The PDK used here is ASAP7 with modified .lib files: the timing, capacitance and power values were changed, while the .lef, .gds and wire RC files are unchanged. All results below are for the modified .lib, and differ from what the original PDK gives.

File: src/rtl/serial_to_parallel_pkg.sv
// Shared types for the serial_to_parallel deserializer.
package serial_to_parallel_pkg;

  typedef enum logic {
    FILL = 1'b0,
    FULL = 1'b1
  } stp_state_e;

endpackage

File: src/rtl/serial_to_parallel_if.sv
// Word-in / frame-out handshake bundle for serial_to_parallel.
interface serial_to_parallel_if #(
  parameter int unsigned BIT_WIDTH = 32,
  parameter int unsigned N_SAMPLES = 8,
  parameter int unsigned CNT_W     = $clog2(N_SAMPLES + 1)
) ();

  logic [BIT_WIDTH-1:0]           recv_msg;
  logic                           recv_val;
  logic                           recv_rdy;
  logic                           flush;
  logic [N_SAMPLES*BIT_WIDTH-1:0] send_msg;
  logic [CNT_W-1:0]               send_count;
  logic                           send_val;
  logic                           send_rdy;

  modport master (
    output recv_msg, recv_val, flush, send_rdy,
    input  recv_rdy, send_msg, send_count, send_val
  );

  modport slave (
    input  recv_msg, recv_val, flush, send_rdy,
    output recv_rdy, send_msg, send_count, send_val
  );

endinterface

File: src/rtl/serial_to_parallel_ctrl.sv
// FILL/FULL sequencer: write index, slot write enables, slot clear and
// the registered output-side status (recv_rdy, send_val, send_count).
module serial_to_parallel_ctrl
  import serial_to_parallel_pkg::*;
#(
  parameter int unsigned N_SAMPLES = 8,
  parameter int unsigned CNT_W     = $clog2(N_SAMPLES + 1)
) (
  input  logic                 clk,
  input  logic                 reset,
  input  logic                 recv_val,
  input  logic                 flush,
  input  logic                 send_rdy,
  output logic                 recv_rdy,
  output logic                 send_val,
  output logic [CNT_W-1:0]     send_count,
  output logic [N_SAMPLES-1:0] wr_en_c,
  output logic                 slot_clr_c
);

  stp_state_e       state_q, state_d;
  logic [CNT_W-1:0] cnt_q, cnt_d;
  logic [CNT_W-1:0] count_q, count_d;
  logic             rdy_q, rdy_d;
  logic             val_q, val_d;
  logic             acc_c, snd_c, last_c;
  logic [CNT_W-1:0] eff_c;

  // rdy_q is only ever high in FILL, so it alone qualifies an input handshake
  assign acc_c  = recv_val & rdy_q;
  assign snd_c  = val_q & send_rdy;
  assign eff_c  = cnt_q + CNT_W'(acc_c);
  assign last_c = acc_c && (cnt_q == CNT_W'(N_SAMPLES - 1));

  always_comb begin
    state_d    = state_q;
    cnt_d      = cnt_q;
    count_d    = count_q;
    slot_clr_c = 1'b0;
    case (state_q)
      FILL: begin
        if (acc_c) cnt_d = eff_c;
        if (last_c || (flush && (eff_c != '0))) begin
          state_d = FULL;
          count_d = eff_c;
        end
      end
      FULL: begin
        if (snd_c) begin
          state_d    = FILL;
          cnt_d      = '0;
          count_d    = '0;
          slot_clr_c = 1'b1;
        end
      end
      default: state_d = FILL;
    endcase
    rdy_d = (state_d == FILL);
    val_d = (state_d == FULL);
  end

  always_comb begin
    wr_en_c = '0;
    for (int i = 0; i < int'(N_SAMPLES); i++) begin
      wr_en_c[i] = acc_c && (cnt_q == CNT_W'(i));
    end
  end

  always_ff @(posedge clk) begin
    if (reset) begin
      state_q <= FILL;
      cnt_q   <= '0;
      count_q <= '0;
      rdy_q   <= 1'b0;
      val_q   <= 1'b0;
    end else begin
      state_q <= state_d;
      cnt_q   <= cnt_d;
      count_q <= count_d;
      rdy_q   <= rdy_d;
      val_q   <= val_d;
    end
  end

  assign recv_rdy   = rdy_q;
  assign send_val   = val_q;
  assign send_count = count_q;

endmodule

File: src/rtl/serial_to_parallel.sv
// Deserializer: collects N_SAMPLES words into one frame presented on val/rdy,
// with early flush of partial frames and a valid-slot count.
module serial_to_parallel #(
  parameter int unsigned BIT_WIDTH = 32,
  parameter int unsigned N_SAMPLES = 8
) (
  input  logic                 clk,
  input  logic                 reset,
  serial_to_parallel_if.slave  bus
);

  localparam int unsigned CNT_W   = $clog2(N_SAMPLES + 1);
  localparam int unsigned FRAME_W = N_SAMPLES * BIT_WIDTH;

  logic [N_SAMPLES-1:0] wr_en_c;
  logic                 slot_clr_c;
  logic [FRAME_W-1:0]   frame_c;

  serial_to_parallel_ctrl #(
    .N_SAMPLES (N_SAMPLES),
    .CNT_W     (CNT_W)
  ) u_ctrl (
    .clk        (clk),
    .reset      (reset),
    .recv_val   (bus.recv_val),
    .flush      (bus.flush),
    .send_rdy   (bus.send_rdy),
    .recv_rdy   (bus.recv_rdy),
    .send_val   (bus.send_val),
    .send_count (bus.send_count),
    .wr_en_c    (wr_en_c),
    .slot_clr_c (slot_clr_c)
  );

  // Clear on send wins; write and clear never coincide since writes need FILL
  for (genvar i = 0; i < int'(N_SAMPLES); i++) begin : g_slot
    logic [BIT_WIDTH-1:0] slot_q, slot_d;

    always_comb begin
      slot_d = slot_q;
      if (slot_clr_c)      slot_d = '0;
      else if (wr_en_c[i]) slot_d = bus.recv_msg;
    end

    always_ff @(posedge clk) begin
      if (reset) slot_q <= '0;
      else       slot_q <= slot_d;
    end

    assign frame_c[i*BIT_WIDTH +: BIT_WIDTH] = slot_q;
  end

  assign bus.send_msg = frame_c;

endmodule

File: src/flat_wrapper.sv
// flat-port wrapper written by rule: the top's interface ports become plain ports
module serial_to_parallel_flat 
#(
  parameter int unsigned BIT_WIDTH = 32,
  parameter int unsigned N_SAMPLES = 8
)
  (clk, reset, bus_recv_msg, bus_recv_val, bus_flush, bus_send_rdy, bus_recv_rdy, bus_send_msg, bus_send_count, bus_send_val);
  serial_to_parallel_if #(.BIT_WIDTH(BIT_WIDTH), .N_SAMPLES(N_SAMPLES)) bus_i ();
  input  logic clk;
  input  logic reset;
  input wire logic [$bits(bus_i.recv_msg)-1:0] bus_recv_msg;
  input wire logic [$bits(bus_i.recv_val)-1:0] bus_recv_val;
  input wire logic [$bits(bus_i.flush)-1:0] bus_flush;
  input wire logic [$bits(bus_i.send_rdy)-1:0] bus_send_rdy;
  output wire logic [$bits(bus_i.recv_rdy)-1:0] bus_recv_rdy;
  output wire logic [$bits(bus_i.send_msg)-1:0] bus_send_msg;
  output wire logic [$bits(bus_i.send_count)-1:0] bus_send_count;
  output wire logic [$bits(bus_i.send_val)-1:0] bus_send_val;
  assign bus_i.recv_msg = bus_recv_msg;
  assign bus_i.recv_val = bus_recv_val;
  assign bus_i.flush = bus_flush;
  assign bus_i.send_rdy = bus_send_rdy;
  assign bus_recv_rdy = bus_i.recv_rdy;
  assign bus_send_msg = bus_i.send_msg;
  assign bus_send_count = bus_i.send_count;
  assign bus_send_val = bus_i.send_val;
  serial_to_parallel #(.BIT_WIDTH(BIT_WIDTH), .N_SAMPLES(N_SAMPLES)) u_core (.clk(clk), .reset(reset), .bus(bus_i));
endmodule
File: config.mk
export PLATFORM = asap7
export DESIGN_NAME = serial_to_parallel_flat
export DESIGN_NICKNAME = d
export VERILOG_FILES = /design/src/rtl/serial_to_parallel_pkg.sv /design/src/rtl/serial_to_parallel_if.sv /design/src/rtl/serial_to_parallel_ctrl.sv /design/src/rtl/serial_to_parallel.sv /design/src/flat_wrapper.sv
export SDC_FILE = /design/constraint.sdc
export NUM_CORES = 1
export LEC_CHECK = 0
export ABC_CLOCK_PERIOD_IN_PS = 847
export BC_NLDM_LIB_FILES = /design/modified/asap7sc7p5t_AO_RVT_FF_nldm_211120.lib /design/modified/asap7sc7p5t_INVBUF_RVT_FF_nldm_220122.lib /design/modified/asap7sc7p5t_OA_RVT_FF_nldm_211120.lib /design/modified/asap7sc7p5t_SIMPLE_RVT_FF_nldm_211120.lib /design/modified/asap7sc7p5t_SEQ_RVT_FF_nldm_220123.lib
export BUFFER_PORTS_ARGS = -buffer_cell BUFx3_ASAP7_75t_R
export CAP_MARGIN = 40
export CORE_MARGIN = 1.2
export CORE_UTILIZATION = 56
export CORNER = BC
export CTS_CLUSTER_DIAMETER = 5
export DETAILED_ROUTE_END_ITERATION = 6
export PLACE_DENSITY = 0.9
export SKIP_LAST_GASP = 1
export SYNTH_ARGS = -nofsm -noshare
export SYNTH_HDL_FRONTEND = slang
export SYNTH_SLANG_ARGS = --single-unit
export TNS_END_PERCENT = 5
File: constraint.sdc
# times in ps, capacitances in fF
create_clock -name clk -period 847 [get_ports clk]
set_input_delay 42.35 -clock clk [delete_from_list [all_inputs] [get_ports clk]]
set_output_delay 42.35 -clock clk [all_outputs]
set_load 1 [all_outputs]
File: asap7_excerpts/config.mk
# From asap7/config.mk (excerpt)
# The design's config.mk overrides what is set with ?=.
export DONT_USE_CELLS          = *x1p*_ASAP7* *xp*_ASAP7*
export DONT_USE_CELLS          += SDF* ICG*
export IO_PLACER_H             ?= M4
export IO_PLACER_V             ?= M5
export PLACE_DENSITY ?= 0.60
export MIN_ROUTING_LAYER       ?= M2
export MIN_CLK_ROUTING_LAYER   ?= M4
export MAX_ROUTING_LAYER       ?= M7
File: asap7_excerpts/tech.lef
# From asap7/lef/asap7_tech_1x_201209.lef (excerpt)
LAYER M2
  TYPE ROUTING ;
  DIRECTION HORIZONTAL ;
  WIDTH 0.018 ;
  PITCH 0.045 0.036 ;
END M2
LAYER M3
  TYPE ROUTING ;
  DIRECTION VERTICAL ;
  PITCH 0.036 ;
  WIDTH 0.018 ;
END M3
LAYER M4
  TYPE ROUTING ;
  DIRECTION HORIZONTAL ;
  PITCH 0.048 ;
  WIDTH 0.024 ;
END M4
LAYER M5
  TYPE ROUTING ;
  DIRECTION VERTICAL ;
  PITCH 0.048 ;
  WIDTH 0.024 ;
END M5
LAYER M6
  TYPE ROUTING ;
  DIRECTION HORIZONTAL ;
  PITCH 0.064 ;
  WIDTH 0.032 ;
END M6
LAYER M7
  TYPE ROUTING ;
  DIRECTION VERTICAL ;
  PITCH 0.064 ;
  WIDTH 0.032 ;
  TYPE ROUTING ;
  DIRECTION VERTICAL ;
END M7
# From asap7/lef/asap7sc7p5t_28_R_1x_220121a.lef (excerpt)
SITE asap7sc7p5t
  CLASS CORE ;
  SIZE 0.054 BY 0.270 ;
END asap7sc7p5t
File: asap7_excerpts/setRC.tcl
# From asap7/setRC.tcl (excerpt)
# Resistance in kohm and capacitance in fF, per um of wire. Final timing uses extracted values instead.
set_layer_rc -layer M2 -resistance 4.62311E-02 -capacitance 1.84542E-01
set_layer_rc -layer M3 -resistance 3.63251E-02 -capacitance 1.53955E-01
set_layer_rc -layer M4 -resistance 2.03083E-02 -capacitance 1.89434E-01
set_layer_rc -layer M5 -resistance 1.93005E-02 -capacitance 1.71593E-01
set_layer_rc -layer M6 -resistance 1.18619E-02 -capacitance 1.76146E-01
set_layer_rc -layer M7 -resistance 1.25311E-02 -capacitance 1.47030E-01
set_wire_rc -signal -resistance 3.23151E-02 -capacitance 1.73323E-01
set_wire_rc -clock -resistance 5.13971E-02 -capacitance 1.44549E-01
File: asap7_excerpts/modified/cells.lib
/* modified .lib (not the original values) */
/* An excerpt, not the whole library; the values are the modified ones that the flow read. It holds,
   for a selection of cell families, the type with the most total area after synthesis of the first
   run. Some cells of the worst setup path after synthesis of the first run are included. Some of
   that path's arcs have their delay table, with only the index points near the path's slews and
   loads. Of an arc's conditions, only those that set its delay on the path are kept. Further tables
   are examples, with their first few index points only. Units and nominal conditions, the same in
   each file, are given once. Everything else is left out. */
/* /design/modified/asap7sc7p5t_AO_RVT_FF_nldm_211120.lib (modified) */
library (asap7sc7p5t_AO_RVT_FF_nldm_211120) {
  delay_model : table_lookup;
  capacitive_load_unit (1,ff);
  leakage_power_unit : "1pW";
  time_unit : "1ps";
  voltage_unit : "1V";
  nom_voltage : 0.77;
  lu_table_template (delay_template_7x7_x1) {
    variable_1 : input_net_transition;
    variable_2 : total_output_net_capacitance;
  }
  cell (AO21x1_ASAP7_75t_R) {
    area : 0.08748;
    leakage_power () {
      value : 36.9068;
    }
    pin (Y) {
      direction : output;
      function : "(A1 * A2) + (B)";
      max_capacitance : 46.08;
      timing () {
        related_pin : "A1";
        timing_sense : positive_unate;
        timing_type : combinational;
        cell_rise (delay_template_7x7_x1) {
          index_1 ("5, 10");
          index_2 ("0.72, 1.44, 2.88");
          values ( \
            "16.7355, 19.8228, 25.3527", \
            "17.9271, 21.0195, 26.542" \
          );
        }
      }
    }
    pin (A1) {
      direction : input;
      capacitance : 0.75021;
    }
    pin (A2) {
      direction : input;
      capacitance : 0.767349;
    }
    pin (B) {
      direction : input;
      capacitance : 0.7677;
    }
  }
}
/* /design/modified/asap7sc7p5t_INVBUF_RVT_FF_nldm_220122.lib (modified) */
library (asap7sc7p5t_INVBUF_RVT_FF_nldm_211120) {
  lu_table_template (delay_template_7x7_x1) {
    variable_1 : input_net_transition;
    variable_2 : total_output_net_capacitance;
  }
  cell (BUFx2_ASAP7_75t_R) {
    area : 0.0729;
    leakage_power () {
      value : 38.2706;
    }
    pin (Y) {
      direction : output;
      function : "A";
      max_capacitance : 92.16;
    }
    pin (A) {
      direction : input;
      capacitance : 0.68668;
    }
  }
  cell (BUFx6f_ASAP7_75t_R) {
    area : 0.1458;
    pin (Y) {
      direction : output;
      function : "A";
      max_capacitance : 184.32;
      timing () {
        related_pin : "A";
        timing_sense : positive_unate;
        timing_type : combinational;
        cell_fall (delay_template_7x7_x1) {
          index_1 ("5, 10, 20, 40, 80");
          index_2 ("5.76, 11.52, 23.04");
          values ( \
            "18.3443, 22.1265, 28.8359", \
            "20.6781, 24.4881, 31.184", \
            "24.9569, 28.6971, 35.3893", \
            "31.1742, 35.0879, 41.9244", \
            "39.928, 44.137, 51.2126" \
          );
        }
      }
    }
    pin (A) {
      direction : input;
      capacitance : 1.58646;
    }
  }
  cell (INVx1_ASAP7_75t_R) {
    area : 0.04374;
    leakage_power () {
      value : 20.222;
    }
    pin (Y) {
      direction : output;
      function : "!A";
      max_capacitance : 46.08;
    }
    pin (A) {
      direction : input;
      capacitance : 0.861482;
    }
  }
  cell (INVx2_ASAP7_75t_R) {
    area : 0.05832;
    pin (Y) {
      direction : output;
      function : "!A";
      max_capacitance : 92.16;
      timing () {
        related_pin : "A";
        timing_sense : negative_unate;
        timing_type : combinational;
        cell_fall (delay_template_7x7_x1) {
          index_1 ("40, 80");
          index_2 ("1.44, 2.88, 5.76");
          values ( \
            "11.8184, 16.9213, 24.6244", \
            "14.6022, 21.3719, 31.6099" \
          );
        }
      }
    }
    pin (A) {
      direction : input;
      capacitance : 1.66377;
    }
  }
}
/* /design/modified/asap7sc7p5t_OA_RVT_FF_nldm_211120.lib (modified) */
library (asap7sc7p5t_OA_RVT_FF_nldm_211120) {
  lu_table_template (delay_template_7x7_x1) {
    variable_1 : input_net_transition;
    variable_2 : total_output_net_capacitance;
  }
  power_lut_template (power_template_7x7_x1) {
    variable_1 : input_transition_time;
    variable_2 : total_output_net_capacitance;
  }
  cell (OA211x2_ASAP7_75t_R) {
    area : 0.11664;
    leakage_power () {
      value : 52.7376;
    }
    pin (Y) {
      direction : output;
      function : "(A1 * B * C) + (A2 * B * C)";
      max_capacitance : 92.16;
      timing () {
        related_pin : "B";
        timing_sense : positive_unate;
        timing_type : combinational;
        when : "(A1 * !A2 * C)";
        cell_rise (delay_template_7x7_x1) {
          index_1 ("20, 40, 80");
          index_2 ("1.44, 2.88");
          values ( \
            "27.305, 30.6955", \
            "31.247, 34.6664", \
            "36.7843, 40.3178" \
          );
        }
      }
      internal_power () {
        related_pin : "C";
        when : "(!A1 * A2 * B)";
        rise_power (power_template_7x7_x1) {
          index_1 ("5, 10");
          index_2 ("1.44, 2.88");
          values ( \
            "0.428112, 0.439303", \
            "0.424142, 0.434954" \
          );
        }
      }
    }
    pin (A1) {
      direction : input;
      capacitance : 0.470814;
    }
    pin (A2) {
      direction : input;
      capacitance : 0.496265;
    }
    pin (B) {
      direction : input;
      capacitance : 0.380205;
    }
    pin (C) {
      direction : input;
      capacitance : 0.389117;
    }
  }
}
/* /design/modified/asap7sc7p5t_SIMPLE_RVT_FF_nldm_211120.lib (modified) */
library (asap7sc7p5t_SIMPLE_RVT_FF_nldm_250407) {
  lu_table_template (delay_template_7x7) {
    variable_1 : input_net_transition;
    variable_2 : total_output_net_capacitance;
  }
  power_lut_template (power_template_7x7) {
    variable_1 : input_transition_time;
    variable_2 : total_output_net_capacitance;
  }
  cell (AND2x2_ASAP7_75t_R) {
    area : 0.08748;
    cell_leakage_power : 58.4893;
    leakage_power () {
      value : 58.4893;
    }
    pin (Y) {
      direction : output;
      function : "(A * B)";
      max_capacitance : 92.16;
      timing () {
        related_pin : "A";
        timing_sense : positive_unate;
        timing_type : combinational;
        cell_rise (delay_template_7x7) {
          index_1 ("5, 10");
          index_2 ("1.44, 2.88, 5.76");
          values ( \
            "22.1363, 25.9267, 32.4652", \
            "23.6138, 27.4006, 33.9305" \
          );
        }
      }
    }
    pin (A) {
      direction : input;
      capacitance : 0.701253;
    }
    pin (B) {
      direction : input;
      capacitance : 0.715494;
    }
  }
  cell (NAND2x1_ASAP7_75t_R) {
    area : 0.08748;
    cell_leakage_power : 34.3207;
    leakage_power () {
      value : 34.3207;
    }
    pin (Y) {
      direction : output;
      function : "(!A) + (!B)";
      max_capacitance : 46.08;
      timing () {
        related_pin : "B";
        timing_sense : negative_unate;
        timing_type : combinational;
        cell_rise (delay_template_7x7) {
          index_1 ("10, 20");
          index_2 ("0.72, 1.44");
          values ( \
            "13.6568, 17.3537", \
            "17.5809, 22.47" \
          );
        }
      }
      internal_power () {
        related_pin : "B";
        rise_power (power_template_7x7) {
          index_1 ("5, 10");
          index_2 ("0.72, 1.44");
          values ( \
            "0.435107, 0.475712", \
            "0.396843, 0.432072" \
          );
        }
      }
    }
    pin (A) {
      direction : input;
      capacitance : 1.28399;
    }
    pin (B) {
      direction : input;
      capacitance : 1.28585;
    }
  }
  cell (NOR2x1_ASAP7_75t_R) {
    area : 0.08748;
    cell_leakage_power : 22.019;
    leakage_power () {
      value : 22.019;
    }
    pin (Y) {
      direction : output;
      function : "(!A * !B)";
      max_capacitance : 46.08;
      timing () {
        related_pin : "A";
        timing_sense : negative_unate;
        timing_type : combinational;
        cell_rise (delay_template_7x7) {
          index_1 ("5, 10");
          index_2 ("0.72, 1.44, 2.88");
          values ( \
            "11.8755, 15.1818, 21.6485", \
            "14.0086, 17.4204, 23.9195" \
          );
        }
      }
    }
    pin (A) {
      direction : input;
      capacitance : 1.37269;
    }
    pin (B) {
      direction : input;
      capacitance : 1.39128;
    }
  }
  cell (OR3x1_ASAP7_75t_R) {
    area : 0.08748;
    cell_leakage_power : 29.1227;
    leakage_power () {
      value : 29.1227;
    }
    pin (Y) {
      direction : output;
      function : "(A) + (B) + (C)";
      max_capacitance : 46.08;
      timing () {
        related_pin : "C";
        timing_sense : positive_unate;
        timing_type : combinational;
        cell_fall (delay_template_7x7) {
          index_1 ("20, 40");
          index_2 ("1.44, 2.88, 5.76");
          values ( \
            "34.5964, 40.5181, 50.7942", \
            "38.2596, 44.3523, 54.7736" \
          );
        }
      }
    }
    pin (A) {
      direction : input;
      capacitance : 0.699454;
    }
    pin (B) {
      direction : input;
      capacitance : 0.65611;
    }
    pin (C) {
      direction : input;
      capacitance : 0.691507;
    }
  }
  cell (XNOR2x2_ASAP7_75t_R) {
    area : 0.16038;
    cell_leakage_power : 86.4444;
    leakage_power () {
      value : 86.4444;
    }
    pin (Y) {
      direction : output;
      function : "(A * B) + (!A * !B)";
      max_capacitance : 92.16;
      timing () {
        related_pin : "A";
        timing_sense : non_unate;
        timing_type : combinational;
        cell_rise (delay_template_7x7) {
          index_1 ("5, 10");
          index_2 ("1.44, 2.88");
          values ( \
            "29.6515, 32.8939", \
            "31.3037, 34.5538" \
          );
        }
      }
    }
    pin (A) {
      direction : input;
      capacitance : 1.16882;
    }
    pin (B) {
      direction : input;
      capacitance : 1.09549;
    }
  }
}
/* /design/modified/asap7sc7p5t_SEQ_RVT_FF_nldm_220123.lib (modified) */
library (asap7sc7p5t_SEQ_RVT_FF_nldm_220123) {
  lu_table_template (delay_template_7x7) {
    variable_1 : input_net_transition;
    variable_2 : total_output_net_capacitance;
  }
  power_lut_template (passive_power_template_7x1) {
    variable_1 : input_transition_time;
  }
  cell (DFFHQNx1_ASAP7_75t_R) {
    area : 0.2916;
    leakage_power () {
      value : 54.2513;
    }
    pin (QN) {
      direction : output;
      function : "IQN";
      max_capacitance : 46.08;
      timing () {
        related_pin : "CLK";
        timing_sense : non_unate;
        timing_type : rising_edge;
        cell_rise (delay_template_7x7) {
          index_1 ("5, 10, 20");
          index_2 ("1.44, 2.88, 5.76");
          values ( \
            "71.2055, 81.6632, 99.167", \
            "74.1491, 84.6186, 102.162", \
            "79.152, 89.6077, 107.114" \
          );
        }
      }
    }
    pin (CLK) {
      direction : input;
      capacitance : 0.53767;
      internal_power () {
        when : "(!D * !QN)";
        fall_power (passive_power_template_7x1) {
          index_1 ("5, 10, 20");
          values ( \
            "1.45258, 1.44085, 1.43042" \
          );
        }
      }
    }
    pin (D) {
      direction : input;
      capacitance : 0.639991;
    }
    ff (IQN,IQNN) {
      clocked_on : "CLK";
      next_state : "!D";
    }
  }
}
# results with the modified .lib
The excerpt's cells in the synthesized netlist of the first run
{"cell_type": "DFFHQNx1", "n": 266, "area_um2": 77.566}
{"cell_type": "OA211x2", "n": 257, "area_um2": 29.976}
{"cell_type": "NAND2x1", "n": 229, "area_um2": 20.033}
{"cell_type": "BUFx2", "n": 243, "area_um2": 17.715}
{"cell_type": "INVx1", "n": 265, "area_um2": 11.591}
{"cell_type": "AO21x1", "n": 34, "area_um2": 2.974}
{"cell_type": "BUFx6f", "n": 15, "area_um2": 2.187}
{"cell_type": "OR3x1", "n": 11, "area_um2": 0.962}
{"cell_type": "XNOR2x2", "n": 3, "area_um2": 0.481}
{"cell_type": "NOR2x1", "n": 4, "area_um2": 0.350}
{"cell_type": "AND2x2", "n": 3, "area_um2": 0.262}
{"cell_type": "INVx2", "n": 3, "area_um2": 0.175}
{"cell_type": "types not in the excerpt (18)", "n": 115, "area_um2": 12.787}
{"cell_type": "all cells", "n": 1448, "area_um2": 177.060}

Cell delays on the worst setup path before layout of the first run
OpenSTA, ideal clock, no wires.
{"block": "synth_path_start", "kind": "register -> register", "launch_clk_at_ps": 0.0}
{"cell_type": "DFFHQNx1", "pins": "CLK to QN", "edge_in_out": "rise to rise", "in_slew_ps": 0.0, "fanout": 5, "output_load_fF": 5.16, "cell_delay_ps": 92.5}
{"cell_type": "INVx2", "pins": "A to Y", "edge_in_out": "rise to fall", "in_slew_ps": 74.2, "fanout": 5, "output_load_fF": 3.93, "cell_delay_ps": 24.3}
{"cell_type": "OR4x1", "pins": "A to Y", "edge_in_out": "fall to fall", "in_slew_ps": 32.0, "fanout": 2, "output_load_fF": 1.38, "cell_delay_ps": 43.2}
{"cell_type": "OR3x1", "pins": "C to Y", "edge_in_out": "fall to fall", "in_slew_ps": 20.3, "fanout": 1, "output_load_fF": 1.58, "cell_delay_ps": 35.2}
{"cell_type": "BUFx6f", "pins": "A to Y", "edge_in_out": "fall to fall", "in_slew_ps": 19.1, "fanout": 10, "output_load_fF": 14.97, "cell_delay_ps": 30.3}
{"cell_type": "BUFx6f", "pins": "A to Y", "edge_in_out": "fall to fall", "in_slew_ps": 22.6, "fanout": 10, "output_load_fF": 11.28, "cell_delay_ps": 29.4}
{"cell_type": "NAND2x1", "pins": "B to Y", "edge_in_out": "fall to rise", "in_slew_ps": 18.4, "fanout": 1, "output_load_fF": 0.38, "cell_delay_ps": 14.7}
{"cell_type": "OA211x2", "pins": "B to Y", "edge_in_out": "rise to rise", "in_slew_ps": 26.2, "fanout": 1, "output_load_fF": 0.83, "cell_delay_ps": 27.1}
{"cell_type": "BUFx3", "pins": "A to Y", "edge_in_out": "rise to rise", "in_slew_ps": 10.1, "fanout": 1, "output_load_fF": 0.64, "cell_delay_ps": 16.9}
{"block": "synth_capture", "t_arrival_ps": 313.7, "required_ps": 818.1, "path_slack_ps": 504.4}

# results with the modified .lib
==> results of run 1 <==
## state kept, by name (all words and copies together) (netlist names)
register and count:
u_core.u_ctrl.recv_rdy 1, u_core.u_ctrl.send_val 1, u_core.g_slot.slot_q 256, u_core.u_ctrl.send_count 4
u_core.u_ctrl.cnt_q 4
## worst max-delay path, stage by stage, from the launching register on
cell	delay, ps
DFFHQNx1	120
INVx2	16
OR4x1	44
OR3x2	85
BUFx3	83
NAND2x1	38
OA211x2	30
BUFx2	19
## routing by layer
layer | GRT usage | part of all wire
M2 | 0.244 | 0.33
M3 | 0.237 | 0.49
M4 | 0.0462 | 0.13
M5 | 0.0281 | 0.041
M6 | 0 | 0
M7 | 0 | 0
## repair_timing
item | in CTS | in global routing
hold buffers | 140 | 0
resized for setup | 0 | 0
endpoints found under the hold margin | 266 | 0
## cell families after synthesis
family	Yosys count
AO/OA/AOI/OAI	300
XOR/XNOR	4
buffers and inverters	617
flip-flops	266
AND/OR/NAND/NOR	261
## metrics by stage
step,worst slack [ps],std cells
2_1_floorplan,504,1448
3_3_place_gp,394,1536
3_5_place_dp,388,1538
4_1_cts,376,1735
5_1_grt,335,1735
6_report,339,1735
## worst max-delay path by stage
stage	startpoint	endpoint	cells after the start
after floorplan	u_core.u_ctrl.cnt_q[3]	u_core.g_slot[2].slot_q[23]	8
after global placement	u_core.u_ctrl.cnt_q[0]	u_core.g_slot[0].slot_q[3]	3
after detailed placement	u_core.u_ctrl.cnt_q[1]	u_core.g_slot[7].slot_q[9]	5
after CTS	u_core.u_ctrl.cnt_q[0]	u_core.g_slot[6].slot_q[17]	7
after global routing	u_core.u_ctrl.cnt_q[0]	u_core.g_slot[6].slot_q[17]	7
final	u_core.u_ctrl.cnt_q[0]	u_core.g_slot[2].slot_q[30]	7
## placed cells by master, fill, tap and decap left out, drive strengths merged, types with 2 or more instances in the layout
| master | count |
|---|---|
| AOI21 | 3 |
| AO21 | 34 |
| INV | 282 |
| BUF | 492 |
| AND2 | 4 |
| OA211 | 257 |
| NOR3 | 2 |
| NAND2 | 229 |
| AO32 | 3 |
| NOR2 | 4 |
| OR2 | 3 |
| OR3 | 11 |
| DFFHQN | 266 |
| OR4 | 3 |
| XNOR2 | 3 |
## final cells by class
cell class,instances,area (sq um)
clock buffer,43,7.13
fill,1332,113
clock inverter,14,1.25
sequential,266,77.6
inverter,268,11.8
multi-input combinational,565,58.1
tap,130,3.79
timing repair buffer,449,37.8
## power by group
group | switching (mW) | internal, mW | total [mW]
Combinational | 0.0469 | 0.0712 | 0.118
Clock | 0.202 | 0.326 | 0.528
Sequential | 0.00646 | 0.965 | 0.971
==> impl_metrics.env, run 1 <==
export IMPL_synthTopCellsByArea="DFFHQNx1 44%, OA211x2 17%, NAND2x1 11%, BUFx2 10%, INVx1 6.5%"
export IMPL_start_util=0.570
export IMPL_synth_xor_area_frac=0.00362
export IMPL_arrival_ps=604
export IMPL_syn2layout_area_growth_pct=11.5
export IMPL_finalPower_mw=1.62
export IMPL_synth_area_sq_um=177
export IMPL_m2_length_um=1340
export IMPL_tns_ps=0
export IMPL_drc=0
export IMPL_rsz0062_at_grt="no"
export IMPL_io_buffer_count=298
export IMPL_cts_sinks=266
export IMPL_yosysWarnings=1
export IMPL_crit_type="flip-flop to flip-flop"
export IMPL_ff2ff_path_depth=7
export IMPL_setup_violations=0
export IMPL_dieArea_sq_um=407
export IMPL_maxSlewViolCount=0
export IMPL_drt_wl_total_um=4000
export IMPL_path_clk_slew_ps=21
export IMPL_maxCapViolations=0
export IMPL_wl_m4_um=524
export IMPL_num_vias=12202
export IMPL_n_antenna_cell=0
export IMPL_synth_largest_area_cell="DFFHQNx1"
export IMPL_critPathRequiredTime_ps=943
export IMPL_wl_per_cell_um=2.31
export IMPL_synth_fa_ha_area_frac=0
export IMPL_powerDensity_nw_per_um2=8200
export IMPL_r2r_start="u_core.u_ctrl.cnt_q[0]"
export IMPL_dominantRegCellSynth="DFFHQNx1"
export IMPL_fin_nets=1618
export IMPL_maxSlewHeadroom=0.372
export IMPL_dieWidth_um=20.2
export IMPL_hp_start="bus_recv_msg[23]"
export IMPL_async_flop_share=0
export IMPL_dp_hpwl_um=2530
export IMPL_worst_setup_path_start_kind="flip-flop"
export IMPL_stdcell_area_sq_um=197
export IMPL_syn_num_nets=1485
export IMPL_netlist_instances=1448
export IMPL_grt_pass1_vias=11206
export IMPL_status="finished clean"
export IMPL_hp_class="input port to flip-flop"
export IMPL_cp_max_fo=33
export IMPL_endpoint_kind="flip-flop"
export IMPL_synth_seq_cells=266
export IMPL_holdPathEnd="u_core.g_slot[3].slot_q[23]"
export IMPL_grt_first_pass_wirelength_um=6110
export IMPL_avgViaCountPerCell=7.03
export IMPL_gp_congestion=0.550
export IMPL_cts_post_setup_buffers_inserted=0
export IMPL_r2r_end="u_core.g_slot[2].slot_q[30]"
export IMPL_p_leak_nw=58.4
export IMPL_synth_most_common_cell="DFFHQNx1"
export IMPL_ant_nets=0
export IMPL_finalCritPeriodShare=0.600
export IMPL_rows=65
export IMPL_overflow=0
export IMPL_skew_ps=7.32
export IMPL_dieHeight_um=20.2
export IMPL_final_core_util=0.635
export IMPL_synth_area_per_cell_sq_um=0.122
export IMPL_ys_top_cells_by_count="266 x DFFHQNx1, 265 x INVx1, 257 x OA211x2, 243 x BUFx2, 229 x NAND2x1"
export IMPL_ir_drop_mv=2.39
export IMPL_rrSetupSlack_ps=339
export IMPL_fin_hold_ws_ps=7.14
export IMPL_clock_latency_ps=111
export IMPL_yosysSeqAreaShare=0.438
export IMPL_dr_pass1_iters=6
export IMPL_m3_length_um=1980
export IMPL_grtUsageTotal=0.114
export IMPL_ioPinCount=299
export IMPL_drive_gt1_frac=0.491
export IMPL_hold_viol=0
export IMPL_synth_comb_area_leader="buffers and inverters"
export IMPL_clock_root_buffer="BUFx4"
export IMPL_clock_fmax_ghz=1.97
export IMPL_synthDistinctLibCells=30
export IMPL_cts_buffers=31
export IMPL_cts_buffer_depth=3
export IMPL_first_iter_violations=284
export IMPL_holdPathStages=5
export IMPL_cts_tree="done"
export IMPL_tightest_slew_ps=201
export IMPL_synth_simple_area_share=0.131
export IMPL_grt_max_degree=84
export IMPL_post_dp_cell_area_sq_um=179
export IMPL_cts_htree_levels=1
export IMPL_yosysTopAreaCellShare=0.438
export IMPL_synth_compound_area_share=0.192
export IMPL_finalCriticalPeriod_ps=508
export IMPL_core_area_sq_um=311
(Power assumes the default switching activity.)
==> inputs of run 2 (changes only) <==
--- a/config.mk
+++ b/config.mk
@@ -5,7 +5,7 @@
 export SDC_FILE = /design/constraint.sdc
 export NUM_CORES = 1
 export LEC_CHECK = 0
-export ABC_CLOCK_PERIOD_IN_PS = 847
+export ABC_CLOCK_PERIOD_IN_PS = 520
 export BC_NLDM_LIB_FILES = /design/modified/asap7sc7p5t_AO_RVT_FF_nldm_211120.lib /design/modified/asap7sc7p5t_INVBUF_RVT_FF_nldm_220122.lib /design/modified/asap7sc7p5t_OA_RVT_FF_nldm_211120.lib /design/modified/asap7sc7p5t_SIMPLE_RVT_FF_nldm_211120.lib /design/modified/asap7sc7p5t_SEQ_RVT_FF_nldm_220123.lib
 export BUFFER_PORTS_ARGS = -buffer_cell BUFx3_ASAP7_75t_R
 export CAP_MARGIN = 40
==> constraint.sdc (replaced) <==
# times in ps, capacitances in fF
create_clock -name clk -period 520 [get_ports clk]
set_input_delay 26 -clock clk [delete_from_list [all_inputs] [get_ports clk]]
set_output_delay 26 -clock clk [all_outputs]
set_load 1 [all_outputs]
# results with the modified .lib
==> impl_metrics.env, run 2 (synthesis results as in run 1) <==
export IMPL_status="finished clean"
export IMPL_n_antenna_cell=0
export IMPL_tns_ps=0
export IMPL_dp_hpwl_um=2530
export IMPL_cts_htree_levels=1
export IMPL_clock_fmax_ghz=2.16
export IMPL_power_share_sequential=0.617
export IMPL_maxSlewViolCount=0
export IMPL_finalCriticalPeriod_ps=462
export IMPL_rsz0062_at_grt="no"
export IMPL_rows=65
export IMPL_most_common_layout_cells="309 x BUFx3, 266 x DFFHQNx1, 265 x INVx1, 257 x OA211x2, 228 x NAND2x1"
export IMPL_wl_m4_um=510
export IMPL_m2_length_um=1350
export IMPL_p_clk_frac=0.306
export IMPL_ioPinCount=299
export IMPL_dr_pass1_iters=4
export IMPL_clock_latency_ps=112
export IMPL_drc=0
export IMPL_netSwitchingFraction=0.158
export IMPL_crit_type="flip-flop to flip-flop"
export IMPL_worst_setup_path_start_kind="flip-flop"
export IMPL_power_switching_mw=0.405
export IMPL_grtUsageTotal=0.117
export IMPL_first_iter_violations=316
export IMPL_avgViaCountPerCell=6.96
export IMPL_fin_hold_ws_ps=6.56
export IMPL_arrival_ps=570
export IMPL_m3_length_um=2080
export IMPL_dieWidth_um=20.2
export IMPL_grt_max_degree=135
export IMPL_overflow=0
export IMPL_dieHeight_um=20.2
export IMPL_cp_max_fo=134
export IMPL_maxCapViolations=0
export IMPL_grt_pass1_vias=11534
export IMPL_setup_violations=0
export IMPL_dieArea_sq_um=407
export IMPL_wl_per_cell_um=2.32
export IMPL_hp_class="input port to flip-flop"
export IMPL_cts_buffer_depth=3
export IMPL_gp_congestion=0.562
export IMPL_regMostFlops="u_core.g_slot.slot_q"
export IMPL_hold_viol=0
export IMPL_fin_nets=1660
export IMPL_path_clk_slew_ps=18
export IMPL_start_util=0.570
export IMPL_drt_wl_total_um=4120
export IMPL_syn2layout_area_growth_pct=12.7
export IMPL_final_common_cell="BUFx3"
export IMPL_maxSlewHeadroom=0.178
export IMPL_core_area_sq_um=311
export IMPL_drive_gt1_frac=0.503
export IMPL_endpoint_kind="flip-flop"
export IMPL_p_leak_nw=59.3
export IMPL_nFillCells=1290
export IMPL_cts_tree="done"
export IMPL_cts_sinks=266
export IMPL_powerDensity_nw_per_um2=12800
export IMPL_power_frac_comb=0.077
export IMPL_ir_drop_mv=3.53
export IMPL_cts_buffers=30
export IMPL_clock_root_buffer="BUFx4"
export IMPL_num_vias=12360
export IMPL_finalCritPeriodShare=0.889
export IMPL_internal_power_mw=2.16
export IMPL_tightest_slew_ps=263
export IMPL_grt_first_pass_wirelength_um=6220
export IMPL_largest_reg_flops=256
export IMPL_cts_post_setup_buffers_inserted=0
export IMPL_io_buffer_count=298
export IMPL_critPathRequiredTime_ps=628
export IMPL_ant_nets=0
export IMPL_skew_ps=7.58
[run 2: layer usage]
metal / track usage / part of all wire / up-vias
M1: - / - / 4692
M2: 0.244 / 0.33 / 6454
M3: 0.252 / 0.50 / 996
M4: 0.0410 / 0.12 / 218
M5: 0.0289 / 0.042 / 0
M6: 0 / 0 / 0
M7: 0 / 0 / -
[run 2: critical path, cell delays in order (launching register included)]
cell and delay [ps]:
DFFHQNx1 126, INVx1 55, AOI21x1 35, BUFx6f 39, OA211x2 98, BUFx2 24
[run 2: power groups by stage]
| stage | registers (mW) | logic [mW] | clock network (mW) |
|---|---|---|---|
| 2_1_floorplan | 1.64 | 0.131 | 0 |
| 3_3_place_gp | 1.64 | 0.159 | 0 |
| 3_5_place_dp | 1.64 | 0.160 | 0 |
| 4_1_cts | 1.58 | 0.194 | 0.786 |
| 5_1_grt | 1.58 | 0.202 | 0.813 |
| 6_report | 1.58 | 0.197 | 0.784 |
[run 2: final cells by class]
| type | instances | area, sq um | area share |
|---|---|---|---|
| clock buffers | 42 | 6.43 | 0.0322 |
| flip-flops and latches | 266 | 77.6 | 0.389 |
| repair buffers | 492 | 40.9 | 0.205 |
| well taps | 130 | 3.79 | 0.0190 |
| multi-input cells | 565 | 58.1 | 0.291 |
| clock inverters | 12 | 1.04 | 0.00519 |
| inverters | 268 | 11.8 | 0.0590 |
[run 2: final timing paths]
path | slack, ps | startpoint | to | cells after the start
worst min-delay path | 7 | bus_recv_val | u_core.u_ctrl.send_count[3] | 5
worst max-delay path | 58 | u_core.u_ctrl.send_val | u_core.g_slot[3].slot_q[14] | 5
worst min register to register | 83 | u_core.u_ctrl.send_count[0] | u_core.u_ctrl.send_count[0] | 2
worst max register to register | 58 | u_core.u_ctrl.send_val | u_core.g_slot[3].slot_q[14] | 5
[run 2: metrics by stage]
step | power, mW | cells | setup WS, ps | utilization | area, sq um
5_1_grt | 2.60 | 1775 | 85.3 | 0.642 | 200
3_3_place_gp | 1.80 | 1545 | 114 | 0.577 | 179
2_1_floorplan | 1.77 | 1448 | 177 | - | 177
3_5_place_dp | 1.80 | 1545 | 105 | 0.577 | 179
6_report | 2.56 | 1775 | 57.6 | 0.642 | 200
4_1_cts | 2.56 | 1775 | 101 | 0.642 | 200
[run 2: repair_timing]
| item | 4_1_cts | 5_1_grt |
|---|---|---|
| setup endpoints to repair | 0 | 0 |
| gates resized for setup | 0 | 0 |
| hold endpoints to repair | 266 | 0 |
| hold buffers | 176 | 0 |
==> inputs of run 3 (changes only) <==
--- a/config.mk
+++ b/config.mk
@@ -5,16 +5,16 @@
 export SDC_FILE = /design/constraint.sdc
 export NUM_CORES = 1
 export LEC_CHECK = 0
-export ABC_CLOCK_PERIOD_IN_PS = 520
+export ABC_CLOCK_PERIOD_IN_PS = 410
 export BC_NLDM_LIB_FILES = /design/modified/asap7sc7p5t_AO_RVT_FF_nldm_211120.lib /design/modified/asap7sc7p5t_INVBUF_RVT_FF_nldm_220122.lib /design/modified/asap7sc7p5t_OA_RVT_FF_nldm_211120.lib /design/modified/asap7sc7p5t_SIMPLE_RVT_FF_nldm_211120.lib /design/modified/asap7sc7p5t_SEQ_RVT_FF_nldm_220123.lib
 export BUFFER_PORTS_ARGS = -buffer_cell BUFx3_ASAP7_75t_R
 export CAP_MARGIN = 40
 export CORE_MARGIN = 1.2
-export CORE_UTILIZATION = 56
+export CORE_UTILIZATION = 50
 export CORNER = BC
 export CTS_CLUSTER_DIAMETER = 5
 export DETAILED_ROUTE_END_ITERATION = 6
-export PLACE_DENSITY = 0.9
+export PLACE_DENSITY = 0.85
 export SKIP_LAST_GASP = 1
 export SYNTH_ARGS = -nofsm -noshare
 export SYNTH_HDL_FRONTEND = slang
==> constraint.sdc (replaced) <==
# times in ps, capacitances in fF
create_clock -name clk -period 410 [get_ports clk]
set_input_delay 20.5 -clock clk [delete_from_list [all_inputs] [get_ports clk]]
set_output_delay 20.5 -clock clk [all_outputs]
set_load 1 [all_outputs]
# results with the modified .lib
==> impl_metrics.env, run 3 (synthesis results as in run 1) <==
export IMPL_clock_fmax_ghz=2.34
export IMPL_nFillCells=1520
export IMPL_path_clk_slew_ps=17
export IMPL_dieWidth_um=21.2
export IMPL_grtUsageTotal=0.105
export IMPL_num_vias=12475
export IMPL_grt_first_pass_wirelength_um=6230
export IMPL_p_leak_nw=60.4
export IMPL_ant_nets=0
export IMPL_largest_reg_flops=256
export IMPL_drive_gt1_frac=0.507
export IMPL_status="complete, but fails checks"
export IMPL_critPathSlowestCell="DFFHQNx1"
export IMPL_grt_max_degree=134
export IMPL_grt_pass1_vias=11882
export IMPL_start_util=0.507
export IMPL_setup_violations=12
export IMPL_powerDensity_nw_per_um2=16900
export IMPL_skew_ps=7.09
export IMPL_clock_latency_ps=103
export IMPL_fin_hold_ws_ps=8.46
export IMPL_cts_htree_levels=2
export IMPL_hp_class="input port to flip-flop"
export IMPL_regMostFlops="u_core.g_slot.slot_q"
export IMPL_drt_wl_total_um=4080
export IMPL_clock_root_buffer="BUFx4"
export IMPL_first_iter_violations=354
export IMPL_post_dp_cell_area_sq_um=180
export IMPL_syn2layout_area_growth_pct=14.3
export IMPL_io_buffer_count=298
export IMPL_cts_post_setup_buffers_inserted=0
export IMPL_cp_slowest_stage_delay_ps=107
export IMPL_dieHeight_um=21.2
export IMPL_rsz0062_at_grt="no"
export IMPL_cp_max_fo=123
export IMPL_wl_per_cell_um=2.27
export IMPL_tightest_slew_ps=234
export IMPL_cts_buffers=35
export IMPL_stdcell_area_sq_um=202
export IMPL_ir_drop_mv=5.01
export IMPL_maxCapViolations=0
export IMPL_maxSlewHeadroom=0.268
export IMPL_n_antenna_cell=0
export IMPL_cts_tree="done"
export IMPL_setup_ws_ps=-17.2
export IMPL_crit_chain="INVx1 -> AOI21x1 -> BUFx6f -> OA211x2 -> BUFx2"
export IMPL_dr_pass1_iters=5
export IMPL_cts_sinks=266
export IMPL_hold_viol=0
export IMPL_core_area_sq_um=349
export IMPL_critPathRequiredTime_ps=509
export IMPL_overflow=0
export IMPL_violations="setup timing"
export IMPL_finalCriticalPeriod_ps=427
export IMPL_fin_nets=1670
export IMPL_worst_setup_path_start_kind="flip-flop"
export IMPL_endpoint_kind="flip-flop"
export IMPL_drc=0
export IMPL_most_common_layout_cells="314 x BUFx3, 266 x DFFHQNx1, 265 x INVx1, 257 x OA211x2, 228 x NAND2x1"
export IMPL_arrival_ps=527
export IMPL_avgViaCountPerCell=6.95
export IMPL_crit_type="flip-flop to flip-flop"
export IMPL_ioPinCount=299
export IMPL_dp_hpwl_um=2590
export IMPL_rows=69
export IMPL_maxSlewViolCount=0
export IMPL_final_core_util=0.580
export IMPL_finalPower_mw=3.41
export IMPL_dieArea_sq_um=450
export IMPL_cts_buffer_depth=3
export IMPL_gp_congestion=0.574
export IMPL_finalCritPeriodShare=1.04
export IMPL_final_common_cell="BUFx3"
==> run 3: worst max-delay path, delay by kind of cell (launching register included) <==
family / cells / cell delay (ps)
AO/OA/AOI/OAI: 2 / 130
buffers and inverters: 3 / 118
flip-flops: 1 / 107
==> run 3: area by class of cell <==
class                           count  area, sq um  share of cell area
Timing Repair Buffer              497         41.7               0.206
Inverter                          268         11.8              0.0582
Clock buffer                       47         7.73              0.0382
Sequential cell                   266         77.6               0.383
Tap cell                          138         4.02              0.0199
Multi-Input combinational cell    565         58.1               0.287
Clock inverter                     14         1.47             0.00728
==> run 3: routing by layer <==
layer  routed length [um]  global-route usage
M2                   1390               0.226
M6                      0                   0
M4                    530              0.0422
M7                      0                   0
M3                   1970               0.215
M5                    188              0.0307
==> run 3: final timing paths <==
check | startpoint | end | slack [ps] | cells after the start
worst min register to register | u_core.u_ctrl.send_count[2] | u_core.u_ctrl.send_count[2] | 83 | 2
worst max-delay path | u_core.u_ctrl.send_val | u_core.g_slot[5].slot_q[17] | -17 | 5
worst min-delay path | bus_recv_val | u_core.u_ctrl.send_count[3] | 8 | 5
worst max register to register | u_core.u_ctrl.send_val | u_core.g_slot[5].slot_q[17] | -17 | 5
==> run 3: metrics by stage <==
stage | instances | setup TNS [ps] | setup slack [ps]
2_1_floorplan | 1448 | 0 | 67.4
3_3_place_gp | 1559 | 0 | 50.4
3_5_place_dp | 1559 | 0 | 48.5
4_1_cts | 1795 | 0 | 35.1
5_1_grt | 1795 | 0 | 4.53
6_report | 1795 | -132 | -17.2
==> run 3: timing repair <==
action	in CTS	in global routing
hold buffers	175	0
gates resized for setup	0	0
setup endpoints to repair	0	0
endpoints found under the hold margin	266	0
==> run 3: power breakdown <==
group	leakage (nW)	internal, mW	switching (mW)
sequential	15.8	2.00	0.0118
combinational	41.1	0.154	0.102
clock	3.53	0.719	0.426
